**config.mk**
```make
export PLATFORM = ihp-sg13g2
export DESIGN_NAME = sensor_mod5_scheduler
export DESIGN_NICKNAME = d
export VERILOG_FILES = /design/src/rtl/sensor_mod5_scheduler.sv
export SDC_FILE = /design/constraint.sdc
export NUM_CORES = 1
export LEC_CHECK = 0
export BUFFER_PORTS_ARGS = -buffer_cell sg13g2_buf_2
export CAP_MARGIN = 20
export CORE_MARGIN = 17
export CORE_UTILIZATION = 45
export DETAILED_ROUTE_END_ITERATION = 6
export MAX_ROUTING_LAYER = Metal4
export PLACE_DENSITY_LB_ADDON = 0.08
export SYNTH_ARGS = -nofsm -noshare
export SYNTH_HDL_FRONTEND = slang
export SYNTH_SLANG_ARGS = --single-unit
```
**constraint.sdc**
```tcl
create_clock -name clk -period 2 [get_ports clk]
set_clock_uncertainty 0.1 [all_clocks]
set_input_delay 0.4 -clock clk [delete_from_list [all_inputs] [get_ports clk]]
set_output_delay 0.4 -clock clk [all_outputs]
set_load 0.01 [all_outputs]
```
**src/rtl/sensor_mod5_scheduler.sv**
```systemverilog
// -----------------------------------------------------------------------------
// sensor_mod5_scheduler
//
// Purpose:
//   Time-shares one external combinational mod-5 remainder unit between
//   NUM_SENSORS requesting sensor channels. A round-robin arbiter grants one
//   channel at a time. The block registers that channel's 4-bit word onto
//   sensor_input. It captures the returned remainder one cycle later. It then
//   presents the remainder, tagged with the channel id, on a valid/ready
//   result port. Each transaction walks IDLE -> CAPTURE -> HOLD -> IDLE, so
//   results come out at most once every three cycles.
//
// Ports:
//   clk          in   1               rising-edge clock
//   rst          in   1               synchronous reset, active-high
//   req          in   NUM_SENSORS     per-channel request level, held until ack
//   sensor_data  in   4*NUM_SENSORS   channel i word on [4*i+3:4*i]
//   ack          out  NUM_SENSORS     one-cycle pulse: channel word sampled
//   sensor_input out  4               registered operand to the shared unit
//   rest         in   3               remainder from the shared unit
//   res_valid    out  1               result available
//   res_ready    in   1               consumer accepts when res_valid & res_ready
//   res_rest     out  3               captured remainder
//   res_ch       out  CH_W            channel id that produced res_rest
//   res_zero     out  1               res_rest == 0
//   done_count   out  CNT_W           accepted results, saturating
//   err          out  1               sticky: shared unit returned rest > 4
// -----------------------------------------------------------------------------
module sensor_mod5_scheduler #(
    parameter int NUM_SENSORS = 4,
    parameter int CH_W        = 2,
    parameter int CNT_W       = 8
) (
    input  logic                     clk,
    input  logic                     rst,
    input  logic [NUM_SENSORS-1:0]   req,
    input  logic [4*NUM_SENSORS-1:0] sensor_data,
    output logic [NUM_SENSORS-1:0]   ack,
    output logic [3:0]               sensor_input,
    input  logic [2:0]               rest,
    output logic                     res_valid,
    input  logic                     res_ready,
    output logic [2:0]               res_rest,
    output logic [CH_W-1:0]          res_ch,
    output logic                     res_zero,
    output logic [CNT_W-1:0]         done_count,
    output logic                     err
);

    typedef enum logic [1:0] {
        IDLE    = 2'd0,
        CAPTURE = 2'd1,
        HOLD    = 2'd2
    } state_t;

    state_t                   state_r;
    state_t                   state_s;
    logic [CH_W-1:0]          rr_ptr_r;
    logic [CH_W-1:0]          cur_ch_r;
    logic [CH_W-1:0]          grant_ch_s;
    logic                     grant_s;
    logic                     accept_s;
    logic [NUM_SENSORS-1:0]   ack_r;
    logic [3:0]               sensor_input_r;
    logic                     res_valid_r;
    logic [2:0]               res_rest_r;
    logic [CH_W-1:0]          res_ch_r;
    logic                     res_zero_r;
    logic [CNT_W-1:0]         done_count_r;
    logic                     err_r;

    // Channel index base+k folded back into 0..NUM_SENSORS-1 (k < NUM_SENSORS).
    function automatic logic [CH_W-1:0] rr_index(input logic [CH_W-1:0] base, input int k);
        int sum;
        sum = int'(base) + k;
        if (sum >= NUM_SENSORS) begin
            sum = sum - NUM_SENSORS;
        end else begin
            sum = sum;
        end
        return CH_W'(sum);
    endfunction

    // Successor channel; NUM_SENSORS need not be a power of two, so wrap explicitly.
    function automatic logic [CH_W-1:0] next_ch(input logic [CH_W-1:0] ch);
        logic [CH_W-1:0] nxt;
        if (ch == CH_W'(NUM_SENSORS - 1)) begin
            nxt = {CH_W{1'b0}};
        end else begin
            nxt = ch + {{(CH_W-1){1'b0}}, 1'b1};
        end
        return nxt;
    endfunction

    // Saturating increment: sticks at all-ones instead of wrapping.
    function automatic logic [CNT_W-1:0] sat_inc(input logic [CNT_W-1:0] cnt);
        logic [CNT_W-1:0] res;
        if (cnt == {CNT_W{1'b1}}) begin
            res = cnt;
        end else begin
            res = cnt + {{(CNT_W-1){1'b0}}, 1'b1};
        end
        return res;
    endfunction

    // A legal mod-5 remainder is 0..4; anything above flags a faulty shared unit.
    function automatic logic rest_invalid(input logic [2:0] r);
        return (r > 3'd4);
    endfunction

    // Round-robin pick: scan from the far end back towards rr_ptr so the
    // last writer is the first requester at or after rr_ptr.
    always_comb begin
        grant_s    = |req;
        grant_ch_s = {CH_W{1'b0}};
        for (int k = NUM_SENSORS - 1; k >= 0; k--) begin
            grant_ch_s = req[rr_index(rr_ptr_r, k)] ? rr_index(rr_ptr_r, k) : grant_ch_s;
        end
    end

    // Next-state logic and result handshake detection.
    always_comb begin
        state_s  = state_r;
        accept_s = 1'b0;
        case (state_r)
            IDLE: begin
                if (grant_s) begin
                    state_s = CAPTURE;
                end else begin
                    state_s = IDLE;
                end
            end
            CAPTURE: begin
                state_s = HOLD;
            end
            HOLD: begin
                if (res_valid_r && res_ready) begin
                    accept_s = 1'b1;
                    state_s  = IDLE;
                end else begin
                    state_s  = HOLD;
                end
            end
            default: begin
                state_s = IDLE;
            end
        endcase
    end

    // State register.
    always_ff @(posedge clk) begin
        if (rst) begin
            state_r <= IDLE;
        end else begin
            state_r <= state_s;
        end
    end

    // Datapath: operand launch, remainder capture, result hold and counters.
    always_ff @(posedge clk) begin
        if (rst) begin
            rr_ptr_r       <= {CH_W{1'b0}};
            cur_ch_r       <= {CH_W{1'b0}};
            ack_r          <= {NUM_SENSORS{1'b0}};
            sensor_input_r <= 4'd0;
            res_valid_r    <= 1'b0;
            res_rest_r     <= 3'd0;
            res_ch_r       <= {CH_W{1'b0}};
            res_zero_r     <= 1'b0;
            done_count_r   <= {CNT_W{1'b0}};
            err_r          <= 1'b0;
        end else begin
            // ack is a single-cycle pulse following the grant edge.
            ack_r <= {NUM_SENSORS{1'b0}};
            case (state_r)
                IDLE: begin
                    if (grant_s) begin
                        sensor_input_r <= sensor_data[{grant_ch_s, 2'b00} +: 4];
                        cur_ch_r       <= grant_ch_s;
                        ack_r          <= {{(NUM_SENSORS-1){1'b0}}, 1'b1} << grant_ch_s;
                    end else begin
                        sensor_input_r <= sensor_input_r;
                    end
                end
                CAPTURE: begin
                    res_rest_r  <= rest;
                    res_ch_r    <= cur_ch_r;
                    res_zero_r  <= (rest == 3'd0);
                    res_valid_r <= 1'b1;
                    err_r       <= err_r | rest_invalid(rest);
                end
                HOLD: begin
                    if (accept_s) begin
                        res_valid_r  <= 1'b0;
                        done_count_r <= sat_inc(done_count_r);
                        rr_ptr_r     <= next_ch(cur_ch_r);
                    end else begin
                        res_valid_r  <= res_valid_r;
                    end
                end
                default: begin
                    res_valid_r <= 1'b0;
                end
            endcase
        end
    end

    assign ack          = ack_r;
    assign sensor_input = sensor_input_r;
    assign res_valid    = res_valid_r;
    assign res_rest     = res_rest_r;
    assign res_ch       = res_ch_r;
    assign res_zero     = res_zero_r;
    assign done_count   = done_count_r;
    assign err          = err_r;

endmodule

```
# After elaboration in Yosys (flattened, before gate mapping)
# Index checks and enable logic that the tools add are counted.
[totals]
inputBits = 26
regBits = 30
wordCells = 73
[op_classes]
eq_ne = 5
n_reduce_logical = 9
mux = 24
bitwise = 4
order_cmp = 9
add_sub_neg = 9
shift = 2
[op_table]
columns = ["cell", "count"]
rows = [
  ["$mux W2", 10],
  ["$shiftx A16 B5 Y4", 1],
  ["$lt A2 B3 Y1 const B", 4],
  ["$ge A3 B3 Y1 const B", 3],
  ["$add A8 B1 Y8 const B", 1],
  ["$bmux W1 S2", 4],
  ["$eq A8 B8 Y1 const B", 1],
  ["$mux W1", 8],
  ["$sub A2 B1 Y2 const B", 4],
  ["$add A2 B2 Y3 const B", 2],
  ["$pmux W2 S3", 1],
  ["$reduce_and A2 Y1", 3],
  ["$eq A2 B2 Y1 const B", 2],
  ["$reduce_or A4 Y1", 1],
  ["$shl A1 B2 Y4 const A", 1],
  ["$add A2 B1 Y3 const B", 1],
  ["$ge A2 B3 Y1 const B", 1],
  ["$gt A3 B3 Y1 const B", 1],
  ["$logic_not A3 Y1", 1],
  ["$not A1 Y1", 3],
  ["$pmux W1 S3", 1],
  ["$reduce_and A3 Y1", 1],
  ["$reduce_or A3 Y1", 1],
  ["$add A2 B1 Y2 const B", 1],
  ["5 further kinds", 5],
]

# Longest topological paths before layout
# Gate-level depths: netlist (run 1).
[logic_depth]
ltp_word = 10
mapped_depth = 7

# Worst setup path before layout (run 1)
# OpenSTA, ideal clock, no wires.
[synth_timing]
path_type = "input-to-reg"
start = "input rst"
end = "register sensor_input_r[0], in the netlist sensor_input[0]"
path_stages = 6
n_path_buf = 2
arrival_ns = 1.005
path_slack_ns = 0.775
setup_ns = 0.120
cell_sequence = "buf_4 > or4_1 > buf_2 > nor4_2 > o21ai_1 > nand3_1"
[synth_lines]
columns = ["item", "line", "text"]
rows = [
  ["from (decl)", "35", "input logic rst,"],
  ["to (signal assigned)", "178", "sensor_input_r <= sensor_data[{grant_ch_s, 2'b00} +: 4];"],
  ["to (signal assigned)", "182", "sensor_input_r <= sensor_input_r;"],
  ["to (decl)", "64", "logic [3:0] sensor_input_r;"],
]

# Worst setup path in the final report (run 1)
[layout_timing]
start = "input req[0]"
end = "register sensor_input_r[1], in the netlist sensor_input[1]"
[layout_between]
elab_chain_cells = 7
elab_cells_between_ends = 15
[layout_rtl]
columns = ["item", "line", "text"]
rows = [
  ["from (decl)", "36", "input logic [NUM_SENSORS-1:0] req,"],
  ["$bmux W1 S2", "117", "grant_ch_s = req[rr_index(rr_ptr_r, k)] ? rr_index(rr_ptr_r, k) : grant_ch_s;"],
  ["$mux W1 (not written as such)", "117", ""],
  ["$mux W2 (4 in a row)", "117", ""],
  ["$shiftx A16 B5 Y4", "178", ""],
]
# Parallel ways exist; a longest one is shown, timed or not. The select of a mux whose other input is x is not followed.
# A chain may end at the register's enable or synchronous reset.

==> results.md, run 1 <==
* Status: complete, no violations
* Max Used Layer: Metal4
* Starting Density at between 40% and 50%
* Gr usage total at 7.847%
* Gate Count Post-Synth at 194
* Clock transition at the registers of the reported paths at 40 ps
* FILL cells at just under 400
* DR WL Metal4 at 20 µm
* Reg area at 0.001470 mm²
* First-pass GRT wire length at roughly 8.3 mm
* DR vias/cell at 5.113
* RSZ-0062 raised after global routing: no
* Synth Area per Inst at 15.49 µm²
* Hold Buf Count CTS at 0
* Worst R2R Setup Slack at 680 ps
* RePlAce Congestion at 0.6528
* Sequential area share after synthesis at 48.91%
* Mapped Area at between 0.003 and 0.004 mm²
* N_taps at 0
* Maximum root-to-sink buffer count at 2
* Post-synthesis cell type count at 26
* Drt pass-1 iters at 4
* Max IR drop VDD at ~3.8 mV
* Core ar. at 0.006439 mm²
* Worst Setup Start Kind: primary input
* # DRC at 0
* Leakage at roughly 180 nW
* Congestion Overflow GR at 0
* Multiplexer area fraction after synthesis at 0%
* Metal3 Routed Length at 2.366 mm
* Final period util at between 60 and 70%
* Fmax at 751.8 MHz
* Ratio of cells with drive above 1 in the final layout at a little over a fifth
* Final worst slack at 669.8 ps
* XOR/XNOR Fraction of Synth Area at 3.382%
* Die Wd at 115.7 µm
* DRT iter0 DRCs at between 70 and 80
* Die H at 115.7 µm
* Largest family of logic cells by synthesized area: simple AND/OR/NAND/NOR gates
* Routed via count at about 1.4k
* Fin Setup TNS at 0 ps
* Setup-failing EPs final at 0
* Worst slack at placement at around 450 ps
* Routed wire length per instance at between 15 and 20 µm
* Area of the multi-input gates at 0.001306 mm²
* Vias in the first global route at 1481
* Placed cell count at ~270
* Initial antenna violation count at 0
* Metal2 Routed Length at approximately 2.7 mm
* Relative slew slack at between 80% and 90%
* Pins over their fanout limit at 0
* Worst Max-Slew Pin Slew at 253.9 ps
* Area share of and/or/nand/nor cells after synthesis at 29.65%
* Final ANT Viol Nets at 0
* Fin. Hold Viols at 0
* Detail Placement HPWL at 4.071 mm
* Total CTS buffers at 9
* WP data arrival at ~1300 ps
* CTS Root Cell: buf_4
* CP Class: primary input to flop
* Area grow syn2layout at 24.46%
* Io pins at 50
* Worst Setup End Kind: flop
* H-tree levels at 3
* Largest net degree at the start of global routing at 9
* Worst min-delay path class: flop to flop
* CTS tree: built
* Register bit total from synthesis at 30
* Warnings, synthesis at 1
* Clock Sinks at 30
* Fin crit period at roughly 1300 ps
* Final Slew Violations at 0
* Critical Path RT at roughly 2000 ps
* CTS resizes at 0
* Compound-Gate Fraction of Synth Area at 10.45%
* Worst-Skew Late Latency at 210 ps
* Setup bufs post-CTS at 0
* Nets at 308
* Antenna cells at 0
* Die area at 0.01339 mm²
* Port Buffers at 49
* Non-filler cells, final at roughly 280
* Max-Cap Viols at 0
* Pwr dens at 347.0 mW/mm²
* Max Fanout on Critical Path at 7
* Final wirelength at 5.059 mm
* FP Rows at 21
worst paths after layout:
check / endpoint / cells after the start / from
min: res_rest[1]$_SDFFE_PP0P_ / 2 / res_rest[1]$_SDFFE_PP0P_
min reg2reg: res_rest[1]$_SDFFE_PP0P_ / 2 / res_rest[1]$_SDFFE_PP0P_
max reg2reg: sensor_input[1]$_SDFFE_PP0P_ / 7 / rr_ptr_r[0]$_SDFFE_PP0P_
max: sensor_input[1]$_SDFFE_PP0P_ / 8 / req[0]
per-layer routing:
metal | track usage, % | vias up
Metal4 | 0 | 0
Metal2 | 14.19 | 619
Metal3 | 8.956 | 6
Metal5 | - | -
Metal1 | - | 817
logic make-up after synthesis:
group                     Yosys count
DFF                                30
other                               1
and+or+nand+nor                    95
AOI/OAI and AO/OA                  34
buffers and inverters              27
xor gates and xnor gates            7
worst max-delay path, stage by stage:
cell     delay [ps]
buf_2            80
nor2b_1          80
or4_1           250
buf_1           140
buf_1           110
and3_1           90
o21ai_1          90
nand3_1          80
state kept, by name, summed over array words and instances, names as in the netlist:
| name | flops |
|---|---|
| ack | 4 |
| cur_ch_r | 2 |
| done_count | 8 |
| err | 1 |
| res_ch | 2 |
| res_rest | 3 |
| res_valid | 1 |
| res_zero | 1 |
| rr_ptr_r | 2 |
| sensor_input | 4 |
| state_r | 2 |
area by class of cell:
class,instances,area share [%]
clock inverters,2,0.2911
flip-flops and latches,30,39.30
inverters,17,2.475
multi-input cells,136,34.93
repair buffers,58,13.68
clock buffers,9,3.493
tie cells,30,5.822
placed cells by master, fill, tap and decap left out, drive strengths merged:
| cell | netlist | final |
|---|---|---|
| a21oi | 22 | 22 |
| nand2b | 4 | 4 |
| tiehi | 1 | 30 |
| or3 | 1 | 1 |
| or4 | 3 | 3 |
| nor2 | 21 | 21 |
| xnor2 | 7 | 7 |
| nand3b | 5 | 5 |
| and3 | 8 | 8 |
| inv | 17 | 19 |
| o21ai | 11 | 11 |
| nand3 | 6 | 6 |
| nand2 | 18 | 18 |
| nor2b | 9 | 9 |
| nor4 | 5 | 5 |
| a221oi | 1 | 1 |
| buf | 10 | 67 |
| and2 | 2 | 2 |
| nor3 | 13 | 13 |
| dfrbpq | 30 | 30 |
where the power goes:
part           total, W  switching (W)  internal, W
combinational  0.000128      0.0000698    0.0000584
sequential     0.000865      0.0000123     0.000852
clock          0.000305       0.000138     0.000167
total           0.00130       0.000220      0.00108
synth_stat cells:
master / instances / area [µm²]
dfrbpq_1: 30 / 1470
a21oi_1: 22 / 199.6
nor2_1: 21 / 152.4
nand2_1: 18 / 130.6
inv_1: 17 / 92.53
nor3_1: 12 / 108.9
o21ai_1: 11 / 99.79
nor2b_1: 9 / 81.65
and3_1: 8 / 101.6
xnor2_1: 7 / 101.6
nand3_1: 6 / 54.43
buf_4: 5 / 72.58
nand3b_1: 5 / 63.50
nor4_1: 4 / 43.55
nand2b_1: 3 / 27.22
or4_1: 3 / 43.55
and2_1: 2 / 18.14
buf_1: 2 / 14.52
buf_2: 2 / 18.14
a221oi_1: 1 / 14.52
buf_8: 1 / 23.59
nand2b_2: 1 / 14.52
nor3_2: 1 / 16.33
nor4_2: 1 / 21.77
or3_1: 1 / 12.70
tiehi: 1 / 7.258
metrics by stage:
stage | power [W] | cell area [µm²] | utilization (%) | hold WS, ps
floorplan | 0.0009562 | 3215 | - | 191.1
global route | 0.001357 | 3739 | 58.07 | 213.8
finish | 0.001298 | 3739 | 58.07 | 199.0
global placement | 0.001001 | 3598 | 55.87 | 186.8
detailed placement | 0.001003 | 3598 | 55.87 | 191.3
CTS | 0.001312 | 3739 | 58.07 | 201.6
No activity file was read; power rests on OpenSTA's default activity.
==> inputs of run 2 (changes only) <==
ABC_AREA = 1   (was default)
clock period = 1.15 ns   (was 2 ns; I/O delays follow)
==> results.md, run 2 <==
* RSZ-0062 raised after global routing: yes
* Setup-failing EPs final at 13 (+13)
* Hold Crit Start: rest[1]
* Synth top area share at 48.82% (-0.088 points)
* CTS tree: built
* Area contributors post-synth: dfrbpq_1 49%, nand3_1 7.5%, nand2_2 5.4%
* Area share of and/or/nand/nor cells after synthesis at 29.72% (+0.067 points)
* N_taps at 0 (unchanged)
* FP Rows at 21 (unchanged)
* Largest net degree at the start of global routing at 9 (unchanged)
* Clock Sinks at 30 (unchanged)
* Commonest non-fill, non-tap cell in the layout: buf_2
* Worst Max-Slew Pin Slew at 187.0 ps (-66.86 ps)
* Routed via count at 1593 (+10%)
* Pwr dens at 576.5 mW/mm² (+66%)
* Ratio of cells with drive above 1 in the final layout at 38.35% (+16 points)
* CTS Root Cell: buf_4
* Relative slew slack at 92.54% (+2.7 points)
* Synth Flop Type: dfrbpq_1
* Non-filler cells, final at 339 (+20%)
* RePlAce Congestion at 0.5893 (-9.7%)
* End of the worst hold path: res_rest[1]$_SDFFE_PP0P_
* Io pins at 50 (unchanged)
* Final Slew Violations at 0 (unchanged)
* Commonest cells after routing, fill and taps aside: 56 x buf_2, 37 x buf_1, 30 x tiehi
* XOR/XNOR Fraction of Synth Area at 1.929% (-1.5 points)
* Critical-path top delay cell: dfrbpq_2
* Multiplexer area fraction after synthesis at 0% (unchanged)
* Final period util at 118.5%
* Largest family of logic cells by synthesized area: simple AND/OR/NAND/NOR gates
* Synth area leader: dfrbpq_1
* Placement Cell Area at 0.003946 mm² (+9.7%)
* Detail Placement HPWL at 4.839 mm (+19%)
* Sequential area share after synthesis at 48.82% (-0.088 points)
* Worst slack at placement at -232.7 ps (-685.9 ps)
* H-tree levels at 3 (unchanged)
* First-pass GRT wire length at 9.367 mm (+12%)
* Fin crit period at between 1000 and 1500 ps
* Final worst slack at -213.0 ps (-882.9 ps)
* CP cell instances: buf_8 > inv_8 > nand2b_1 > nand2_2 > nor2_2 > nor2_2 > nand3_1 > nand2_2 > nand2_2 > buf_8 > nand2_2 > nand3_1 > nand2_1 > a21oi_2
* Final wirelength at 6.013 mm (+19%)
* Count leader, synth: dfrbpq_1
* Worst R2R Setup Slack at -210 ps (-890 ps)
* DR WL Metal4 at 98 µm (+390%)
* Max-Cap Viols at 0 (unchanged)
* Worst Setup End Kind: flop
* Status: finished, violations left
* WP data arrival at 1360 ps (+40 ps)
* Critical Path RT at 1150 ps (-840 ps)
* Hold Buf Count CTS at 0 (unchanged)
* DRT iter0 DRCs at 56 (-22%)
* Pins over their fanout limit at 0 (unchanged)
* Most used cell, CP: nand2_2
* DR vias/cell at 4.699 (-8.1%)
* Register bit total from synthesis at 30 (unchanged)
* Starting Density at 46.75% (+0.085 points)
* Routed wire length per instance at 17.74 µm (-1.1%)
* Congestion Overflow GR at 0 (unchanged)
* Worst min-delay path class: primary input to flop
* Maximum root-to-sink buffer count at 2 (unchanged)
* Slowest stage delay, CP at 220 ps (-30 ps)
* Max IR drop VDD at 5.772 mV (+54%)
* Nets at 361 (+17%)
* Reg2Reg Depth at 14 (+7)
* Fmax at 733.7 MHz
* Die area at 0.01341 mm² (+0.13%)
* RR Endpoint: sensor_input[3]$_SDFFE_PP0P_
* Gate Count Post-Synth at 204 (+5.2%)
* Cell area after layout at 0.004327 mm² (+16%)
* Synth Area per Inst at 14.76 µm² (-4.7%)
* Total CTS buffers at 9 (unchanged)
* WHS Path Cells at 3 (+1)
* Reg-to-reg startpoint: rr_ptr_r[0]$_SDFFE_PP0P_
* Die H at 115.8 µm (about the same)
* Compound-Gate Fraction of Synth Area at 10.67% (+0.22 points)
* Failing checks: setup timing
* Vias in the first global route at 1629 (+10%)
* Mapped Area at 0.003010 mm² (+0.18%)
* CP Class: flop to flop
* Worst-Skew Late Latency at 220 ps (about the same)
* Max reg flops at 8 (unchanged)
* Port Buffers at 49 (unchanged)
* Metal2 Routed Length at 3.558 mm (+33%)
* Metal3 Routed Length at 2.356 mm (-0.42%)
* Drt pass-1 iters at 4 (unchanged)
* Warnings, synthesis at 1 (unchanged)
* Gr usage total at 8.662% (+0.82 points)
* Area grow syn2layout at 43.76%
* Initial antenna violation count at 0 (unchanged)
* Post-synthesis cell type count at 23 (-12%)
* Antenna cells at 0 (unchanged)
* Worst Setup Start Kind: flop
* Clock transition at the registers of the reported paths at 40 ps (about the same)
* Max Fanout on Critical Path at 7 (unchanged)
* Core ar. at 0.006439 mm² (unchanged)
* Leakage at 152.6 nW (-15%)
* Placed cell count at 314 (+16%)
* Die Wd at 115.8 µm (about the same)
* Final ANT Viol Nets at 0 (unchanged)
* # DRC at 0 (unchanged)
* Post-synth top cells: 30 x dfrbpq_1, 25 x inv_1, 25 x nand3_1
* Fin. Hold Viols at 0 (unchanged)
==> run 2: stage by stage <==
step	utilization, %	TNS, ps	hold WS, ps	total power [W]
4_1_cts	64.10	-1488	65.79	0.002500
3_3_place_gp	61.28	-1574	172.0	0.001900
5_1_grt	67.20	-2971	58.06	0.002614
2_1_floorplan	-	-412.9	183.7	0.001740
6_report	67.20	-1589	74.98	0.002495
3_5_place_dp	61.28	-1822	202.2	0.001906
==> run 2: how the worst max path moves through the flow <==
stage / startpoint / to / slack [ps] / cells after the start
2_1_floorplan: rr_ptr_r[0]$_SDFFE_PP0P_ / sensor_input[1]$_SDFFE_PP0P_ / -100 / 12
3_3_place_gp: req[2] / sensor_input[3]$_SDFFE_PP0P_ / -200 / 13
3_5_place_dp: req[2] / sensor_input[3]$_SDFFE_PP0P_ / -230 / 13
4_1_cts: rr_ptr_r[0]$_SDFFE_PP0P_ / sensor_input[3]$_SDFFE_PP0P_ / -200 / 12
5_1_grt: rr_ptr_r[0]$_SDFFE_PP0P_ / sensor_input[0]$_SDFFE_PP0P_ / -340 / 14
6_report: rr_ptr_r[0]$_SDFFE_PP0P_ / sensor_input[3]$_SDFFE_PP0P_ / -210 / 14
==> run 2: cell families after synthesis <==
logic type | count (synthesis)
and+or+nand+nor | 103
AOI/OAI and AO/OA | 33
xor gates and xnor gates | 4
buffers and inverters | 33
other | 1
DFF | 30
==> run 2: report_power, final <==
part	total [W]	internal, W	switching, W
logic	0.000365	0.000170	0.000195
clock network	0.000591	0.000330	0.000261
registers	0.00154	0.00151	0.0000294
total	0.00249	0.00201	0.000485
==> run 2: timing repair <==
action / 4_1_cts / 5_1_grt
hold endpoints to repair: 0 / 0
pin swaps: 1 / 10
endpoints found under the setup margin: 11 / 18
setup buffers: 1 / 11
gates resized for setup: 2 / 30
cloned: 0 / 0
==> run 2: per-layer routing <==
metal	global-route usage, %	up-vias	share of wire [%]
Metal1	-	925	-
Metal5	-	-	0
Metal2	15.95	643	59
Metal3	9.687	25	39
Metal4	0	0	1.6
==> run 2: cell type report <==
class	count	area (µm²)
fill	357	2112
sequential	30	1475
multi-input combinational	140	1397
timing repair buffer	97	899.9
tie	30	217.7
inverter	27	166.9
clock buffer	13	159.7
clock inverter	2	10.89
==> run 2: worst max-delay path: cells and delay by family (launching register included) <==
| kind | cells | cell delay, ps |
|---|---|---|
| compound gates | 1 | 60 |
| buf+inv | 3 | 210 |
| flops | 1 | 220 |
| simple gates | 10 | 650 |
==> inputs of run 3 (changes only) <==
ABC_AREA = default   (was 1)
CELL_PAD_IN_SITES_DETAIL_PLACEMENT = 0   (was default)
CELL_PAD_IN_SITES_GLOBAL_PLACEMENT = 2   (was default)
CORE_UTILIZATION = 30   (was 45)
MAX_ROUTING_LAYER = default   (was Metal4)
==> results.md, run 3 (synthesis results as in run 1) <==
* Commonest non-fill, non-tap cell in the layout: buf_2
* Pins over their fanout limit at 0 (unchanged)
* Drt pass-1 iters at 4 (unchanged)
* Final ANT Viol Nets at 0 (unchanged)
* Max reg flops at 8 (unchanged)
* CP Class: flop to flop
* Die area at 0.01798 mm² (+34%)
* Final period util at 95.44% (-23 points)
* H-tree levels at 3 (unchanged)
* Final wirelength at 5.839 mm (-2.9%)
* Total CTS buffers at 9 (unchanged)
* Pwr dens at 559.7 mW/mm² (-2.9%)
* Placed cell count at 302 (-3.8%)
* WP data arrival at 1090 ps (-270 ps)
* Fin crit period at 1098 ps (-265.4 ps)
* Core ar. at 0.009390 mm² (+46%)
* Initial antenna violation count at 0 (unchanged)
* Ratio of cells with drive above 1 in the final layout at 28.08% (-10 points)
* Nets at 343 (-5.0%)
* Fin. Hold Viols at 0 (unchanged)
* Starting Density at 32.00% (-15 points)
* Gr usage total at 4.813% (-3.8 points)
* RSZ-0062 raised after global routing: yes
* Leakage at 338.0 nW (+120%)
* Antenna cells at 0 (unchanged)
* Max-Cap Viols at 0 (unchanged)
* Congestion Overflow GR at 0 (unchanged)
* Cell area after layout at 0.004131 mm² (-4.5%)
* Die H at 134.1 µm (+16%)
* Reg-to-reg startpoint: rr_ptr_r[0]$_SDFFE_PP0P_
* Port Buffers at 49 (unchanged)
* Max IR drop VDD at 2.974 mV (-48%)
* DRT iter0 DRCs at 71 (+27%)
* Fmax at 911.1 MHz (+24%)
* Critical Path RT at 1140 ps (about the same)
* Die Wd at 134.1 µm (+16%)
* Largest net degree at the start of global routing at 9 (unchanged)
* First-pass GRT wire length at 9.532 mm (+1.8%)
* CTS tree: built
* Non-filler cells, final at 317 (-6.5%)
* Setup crit start: rr_ptr_r[0]$_SDFFE_PP0P_
* Io pins at 50 (unchanged)
* DR vias/cell at 4.839 (+3.0%)
* Setup-failing EPs final at 0 (-13)
* Status: complete, no violations
* Relative slew slack at 91.39% (-1.2 points)
* Final Slew Violations at 0 (unchanged)
* # DRC at 0 (unchanged)
* Fin util at 44.00% (-23 points)
* CP bufs+invs at 1 (-2)
* Worst Max-Slew Pin Slew at 216.0 ps (+28.98 ps)
* Area grow syn2layout at 37.50%
* Critical-path top delay cell: dfrbpq_2
* FP Rows at 25 (+19%)
* Max Fanout on Critical Path at 7 (unchanged)
* N_taps at 0 (unchanged)
* Routed via count at 1534 (-3.7%)
* Slowest stage delay, CP at 220 ps (about the same)
* Placement Cell Area at 0.003870 mm² (-1.9%)
* CP top delay family: simple AND/OR/NAND/NOR gates
* Vias in the first global route at 1634 (+0.31%)
* CP cell instances: nor2b_1 > or4_1 > buf_2 > and3_1 > o21ai_1 > nand3_1
* CTS Root Cell: buf_4
* Clock transition at the registers of the reported paths at 40 ps (about the same)
* Worst-Skew Late Latency at 220 ps (about the same)
* Hold Crit Start: rest[2]
* Commonest cells after routing, fill and taps aside: 59 x buf_2, 30 x tiehi, 30 x buf_1
* Hold_ws at 93.61 ps (+18.63 ps)
* Worst Setup End Kind: flop
* Routed wire length per instance at 18.42 µm (+3.8%)
* Worst Setup Start Kind: flop
* Maximum root-to-sink buffer count at 2 (unchanged)
* Clock Sinks at 30 (unchanged)
* Worst min-delay path class: primary input to flop
* RePlAce Congestion at 0.5058 (-14%)
* Detail Placement HPWL at 4.791 mm (-0.98%)
[run 3: changes by cell type in the layout (fill, tap and decap cells not counted), moves of 4 or more]
cell,before,now
nand3_1,25,6
nand3b_1,0,5
nand2_1,12,18
inv_1,24,19
nand2_2,25,0
nor2_2,13,0
inv_2,4,0
nor2b_1,0,7
and3_1,0,8
xnor2_1,2,7
nor2_1,13,21
nor3_1,3,10
buf_1,37,30
[run 3: worst register-to-register path, stage by stage (launching register included)]
cell,delay (ps)
dfrbpq_2,220
nor2b_1,40
or4_1,220
buf_2,120
and3_1,100
o21ai_1,100
nand3_1,70
[run 3: timing repair]
item / CTS / global route
setup buffers: 0 / 4
pin swaps: 0 / 8
setup endpoints to repair: 3 / 13
hold buffers: 0 / 0
resized for setup: 2 / 15
[run 3: area by class of cell]
cell class              instances  area, µm²
clock buffers                   9      130.6
clock inverters                 2      10.89
fillers                       621       5258
inverters                      17      92.53
multi-input cells             136       1377
flip-flops and latches         30       1473
tie cells                      30      217.7
repair buffers                 93      829.2
[run 3: worst paths after layout]
path	cells past startpoint	end	slack [ps]
setup reg to reg	6	sensor_input[3]$_SDFFE_PP0P_	50
hold reg to reg	2	res_rest[2]$_SDFFE_PP0P_	200
hold / removal	3	res_rest[2]$_SDFFE_PP0P_	90
setup / recovery	6	sensor_input[3]$_SDFFE_PP0P_	50
[run 3: power by group]
part	internal, W	total [W]	switching (W)
combinational	0.000136	0.000274	0.000138
clock	0.000290	0.000535	0.000245
sequential	0.00148	0.00150	0.0000200
total	0.00191	0.00231	0.000403
[run 3: metrics by stage]
| stage | TNS (ps) | setup slack (ps) | total power, W |
|---|---|---|---|
| floorplan | 0 | 95.25 | 0.001663 |
| global placement | -431.7 | -72.06 | 0.001787 |
| detailed placement | -430.5 | -87.68 | 0.001786 |
| CTS | 0 | 30.54 | 0.002331 |
| global route | -272.6 | -54.05 | 0.002428 |
| finish | 0 | 52.41 | 0.002312 |
[run 3: per-layer routing]
metal | wire length (µm) | vias to the layer above | track usage (%)
Metal1 | - | 893 | -
Metal5 | 0 | - | 0
Metal3 | 2652 | 13 | 7.932
Metal2 | 3148 | 628 | 11.73
Metal4 | 39 | 0 | 0
